File: config.mk
export PLATFORM = asap7
export DESIGN_NAME = uart_tx_param
export DESIGN_NICKNAME = d
export VERILOG_FILES = /design/src/rtl/uart_tx_param.sv
export SDC_FILE = /design/constraint.sdc
export NUM_CORES = 1
export LEC_CHECK = 0
export BUFFER_PORTS_ARGS = -buffer_cell BUFx2_ASAP7_75t_R
export CAP_MARGIN = 20
export CORE_MARGIN = 1
export CORE_UTILIZATION = 63
export CORNER = BC
export DETAILED_ROUTE_END_ITERATION = 10
export GPL_TIMING_DRIVEN = 0
export PLACE_DENSITY = 0.95
export SYNTH_ARGS = -nofsm -noshare
export SYNTH_HDL_FRONTEND = slang
export SYNTH_SLANG_ARGS = --single-unit
File: constraint.sdc
# times in ps, capacitances in fF
create_clock -name clk -period 600 [get_ports clk]
set_input_delay 150 -clock clk [delete_from_list [all_inputs] [get_ports clk]]
set_output_delay 150 -clock clk [all_outputs]
set_load 5 [all_outputs]
File: src/rtl/uart_tx_param.sv
// uart_tx_param: parametrised UART transmitter with valid/ready input.
// Frame: start, DATA_BITS payload LSB first, optional parity, 1-2 stop bits.
module uart_tx_param #(
    parameter int DATA_BITS    = 8,
    parameter int CLKS_PER_BIT = 16,
    parameter int PARITY       = 0,
    parameter int STOP_BITS    = 1
) (
    input  logic                 clk,
    input  logic                 reset,
    input  logic                 tx_valid,
    input  logic [DATA_BITS-1:0] tx_data,
    output logic                 tx_ready,
    output logic                 tx_out,
    output logic                 tx_done
);

    if (DATA_BITS < 5 || DATA_BITS > 9) begin : g_bad_data
        $error("uart_tx_param: DATA_BITS must be 5..9");
    end
    if (CLKS_PER_BIT < 2) begin : g_bad_clks
        $error("uart_tx_param: CLKS_PER_BIT must be >= 2");
    end
    if (PARITY < 0 || PARITY > 2) begin : g_bad_par
        $error("uart_tx_param: PARITY must be 0, 1 or 2");
    end
    if (STOP_BITS < 1 || STOP_BITS > 2) begin : g_bad_stop
        $error("uart_tx_param: STOP_BITS must be 1 or 2");
    end

    localparam int BAUD_W = $clog2(CLKS_PER_BIT);
    localparam int CNT_W  = $clog2(DATA_BITS) + 1;

    localparam logic [BAUD_W-1:0] BAUD_LAST = BAUD_W'(CLKS_PER_BIT - 1);
    localparam logic [CNT_W-1:0]  DATA_LAST = CNT_W'(DATA_BITS - 1);
    localparam logic [CNT_W-1:0]  STOP_LAST = CNT_W'(STOP_BITS - 1);
    localparam logic              ODD       = (PARITY == 2);
    localparam logic              HAS_PAR   = (PARITY != 0);

    typedef enum logic [2:0] {
        IDLE,
        START,
        DATA,
        PAR,
        STOP
    } state_t;

    state_t               state_q, state_d;
    logic [BAUD_W-1:0]    baud_q, baud_d;
    logic [CNT_W-1:0]     bit_q, bit_d;
    logic [DATA_BITS-1:0] sh_q, sh_d;
    logic                 par_q, par_d;
    logic                 out_q, out_d;
    logic                 ready_q, ready_d;
    logic                 done_q, done_d;
    logic                 baud_last;

    always_ff @(posedge clk) begin
        if (reset) begin
            state_q <= IDLE;
            baud_q  <= '0;
            bit_q   <= '0;
            sh_q    <= '0;
            par_q   <= 1'b0;
            out_q   <= 1'b1;
            ready_q <= 1'b1;
            done_q  <= 1'b0;
        end else begin
            state_q <= state_d;
            baud_q  <= baud_d;
            bit_q   <= bit_d;
            sh_q    <= sh_d;
            par_q   <= par_d;
            out_q   <= out_d;
            ready_q <= ready_d;
            done_q  <= done_d;
        end
    end

    assign baud_last = (baud_q == BAUD_LAST);

    always_comb begin
        state_d = state_q;
        baud_d  = baud_q;
        bit_d   = bit_q;
        sh_d    = sh_q;
        par_d   = par_q;
        out_d   = out_q;
        ready_d = ready_q;
        done_d  = 1'b0;

        if (state_q != IDLE) begin
            baud_d = baud_last ? '0 : baud_q + 1'b1;
        end

        unique case (state_q)
            IDLE: begin
                out_d   = 1'b1;
                ready_d = 1'b1;
                // Output is registered on the accept edge, so the start bit
                // appears on the line with zero added latency.
                if (tx_valid && ready_q) begin
                    sh_d    = tx_data;
                    par_d   = (^tx_data) ^ ODD;
                    state_d = START;
                    out_d   = 1'b0;
                    ready_d = 1'b0;
                    baud_d  = '0;
                end
            end
            START: begin
                if (baud_last) begin
                    state_d = DATA;
                    bit_d   = '0;
                    out_d   = sh_q[0];
                    sh_d    = sh_q >> 1;
                end
            end
            DATA: begin
                if (baud_last) begin
                    if (bit_q == DATA_LAST) begin
                        bit_d = '0;
                        if (HAS_PAR) begin
                            state_d = PAR;
                            out_d   = par_q;
                        end else begin
                            state_d = STOP;
                            out_d   = 1'b1;
                        end
                    end else begin
                        bit_d = bit_q + 1'b1;
                        out_d = sh_q[0];
                        sh_d  = sh_q >> 1;
                    end
                end
            end
            PAR: begin
                if (baud_last) begin
                    state_d = STOP;
                    bit_d   = '0;
                    out_d   = 1'b1;
                end
            end
            STOP: begin
                if (baud_last) begin
                    if (bit_q == STOP_LAST) begin
                        state_d = IDLE;
                        bit_d   = '0;
                        out_d   = 1'b1;
                        ready_d = 1'b1;
                        done_d  = 1'b1;
                    end else begin
                        bit_d = bit_q + 1'b1;
                    end
                end
            end
            default: begin
                state_d = IDLE;
                out_d   = 1'b1;
                ready_d = 1'b1;
            end
        endcase
    end

    assign tx_out   = out_q;
    assign tx_ready = ready_q;
    assign tx_done  = done_q;

endmodule

==> results.md <==
* Row count at 19
* CP endpoint: tx_ready
* Final Hold Fails at 0
* Worst Hold Launch: tx_out$_SDFFE_PP1P_
* Share of post-route cells with drive strength above 1 at 0.304
* Peak VDD IR at 2780 uV
* Net Count, Synth at 162
* Slew Viols, Final at 0
* Skew-Pair Late Insertion Delay at 36 ps
* Setup Fix Bufs, Post-CTS at 0
* # setup viols final at 0
* Crit Path Max Fanout at 3
* Root Buffer: BUFx2
* Reg2reg end: sh_q[5]$_SDFFE_PP0P_
* Setup Crit Path Kind: reg2out
* CTS tree: done
* Reg2Reg Launch Point: baud_q[0]$_SDFF_PP0_
* H-Tree Depth at 1
* CTS max path bufs at 2
* Ant. Diodes at 0
* Worst Hold Class: reg2reg
* Worst Skew at 2.71 ps
* RSZ-0062 raised after global routing: no
* Worst-path clk slew at 28 ps
* CTS Buf Count at 3
* Initial Util at 0.671
* Routed vias at 1,392
* Worst Tran Pin Value at 45.1 ps
* Nets at 180
* Sequential share of the synthesized area at 0.348
* Pin count of the biggest net entering global routing at 13
* Slew headroom at 0.859
* Total track usage at 0.0801
* WL final at 321 um
* Total Power at 0.000114 W
* Die Span X at 7.41 um
* Area growth syn-to-layout at 13.0%
* Crit path DAT at 117 ps
* Syn avg cell area at 0.122 um2
* Pre-CTS setup slack at 300 ps
* Initial DRC count at 32
* I/O Pins at 14
* Synthesized cell area at 18.4 um2
* Post-CTS sizing at 0
* Cells after Synth at 151
* P_leak at 12.6 nW
* Most frequent cells in the layout: 22 x BUFx2, 22 x DFFHQNx1, 21 x AO21x1
* Max Clk Rate at 3750 MHz
* Residual DRC at 0
* Routability cong. at 0.468
* First-pass GRT wire length at 543 um
* Die area at 54.8 um2
* PD cells at 5500 nW/um2
* Setup ws final at 333 ps
* Post-route ant nets at 0
* Setup crit end kind: primary output
* Die Height at 7.41 um
* Worst reg2reg path depth at 7
* Distinct cells, synth at 26
* Post-CTS Hold Buffers at 0
* Minimum clock period at 267 ps
* Congestion Overflow GR at 0
* WL per Instance at 1.56 um
* Via density at 6.76
* Vias in the first global route at 1,325
* Status: completed
* Synth warn at 1
* Hpwl dp at 246 um
* # Max-Cap Violations at 0
* PortBufs at 13
* Setup TNS Final at 0 ps
* CP startpoint: tx_ready$_SDFFE_PP1P_
* CP Launch Type: flip-flop
* Period Utilization, post-route at 0.445
* R2R Setup Slk at 369 ps
* DRT Pass-1 Iters at 4
* CTS Sinks at 22
* Core Region at 27.4 um2
* Crit path required time at 450 ps
* Synth Register Bits at 22
[worst max-delay path, cell delays in order (launching register included)]
cell and delay (ps):
DFFHQNx1 45, INVx1 14, BUFx2 22
[layer usage]
metal | vias to the layer above | track usage | routed length [um]
M1 | 561 | - | -
M2 | 732 | 0.175 | 115
M3 | 84 | 0.164 | 161
M4 | 15 | 0.0168 | 29
M5 | 0 | 0.0351 | 13
M6 | 0 | 0 | 0
M7 | - | 0 | 0
[report_power, final]
part	switching [W]	internal [W]	total [W]
sequential	0.00000230	0.0000590	0.0000613
combinational	0.0000121	0.0000124	0.0000245
clock	0.0000178	0.0000108	0.0000286
[final cells by class]
type | instances | area (um2)
multi-input cells | 104 | 10.4
fillers | 136 | 6.62
flip-flops and latches | 22 | 6.42
well taps | 38 | 1.11
repair buffers | 13 | 0.948
plain buffers | 8 | 0.846
inverters | 17 | 0.744
clock buffers | 4 | 0.335
[metrics by stage]
| step | cell area (um2) | utilization | std cells | hold WS, ps |
|---|---|---|---|---|
| floorplan | 18.4 | - | 151 | 50.6 |
| global placement | 20.5 | 0.746 | 202 | 46.0 |
| detailed placement | 20.5 | 0.746 | 202 | 46.9 |
| CTS | 20.8 | 0.759 | 206 | 48.2 |
| global route | 20.8 | 0.759 | 206 | 50.0 |
| finish | 20.8 | 0.759 | 206 | 47.9 |
[Yosys cell counts]
cell type | count | area share
OR3x1 | 7 | 0.033
INVx1 | 17 | 0.040
BUFx12f | 1 | 0.014
OR5x1 | 2 | 0.013
AND2x2 | 2 | 0.0095
NOR2x1 | 13 | 0.062
AO21x1 | 21 | 0.10
BUFx2 | 6 | 0.024
OA211x2 | 9 | 0.057
OR4x2 | 1 | 0.0063
OR4x1 | 3 | 0.017
AND2x4 | 1 | 0.0079
AOI21x1 | 8 | 0.051
BUFx6f | 1 | 0.0079
AND4x1 | 2 | 0.011
OA21x2 | 7 | 0.039
AND5x1 | 4 | 0.025
AND3x1 | 3 | 0.014
AO31x2 | 1 | 0.013
DFFHQNx1 | 22 | 0.35
OA22x2 | 1 | 0.0079
XOR2x2 | 1 | 0.0087
OAI21x1 | 1 | 0.0063
OR2x2 | 3 | 0.014
NAND2x1 | 13 | 0.062
NAND3x1 | 1 | 0.0087
[kinds of logic after synthesis]
logic type / share of synthesized area
AO/OA/AOI/OAI: 0.273
XOR/XNOR: 0.00871
AND/OR/NAND/NOR: 0.283
flip-flops: 0.348
buffers and inverters: 0.0863
[worst min path at each step]
| stage | endpoint | cells past startpoint |
|---|---|---|
| 2_1_floorplan | baud_q[3]$_SDFF_PP0_ | 2 |
| 3_3_place_gp | tx_out$_SDFFE_PP1P_ | 3 |
| 3_5_place_dp | tx_out$_SDFFE_PP1P_ | 3 |
| 4_1_cts | tx_out$_SDFFE_PP1P_ | 3 |
| 5_1_grt | tx_out$_SDFFE_PP1P_ | 3 |
| 6_report | tx_out$_SDFFE_PP1P_ | 3 |
[registers in the layout, summed over array words and instances (netlist names)]
signal and flops:
baud_q 4, sh_q 8, tx_done 1, bit_q 4, tx_out 1, tx_ready 1, state_q 3
Note: power is estimated with default switching activity, not from simulation.
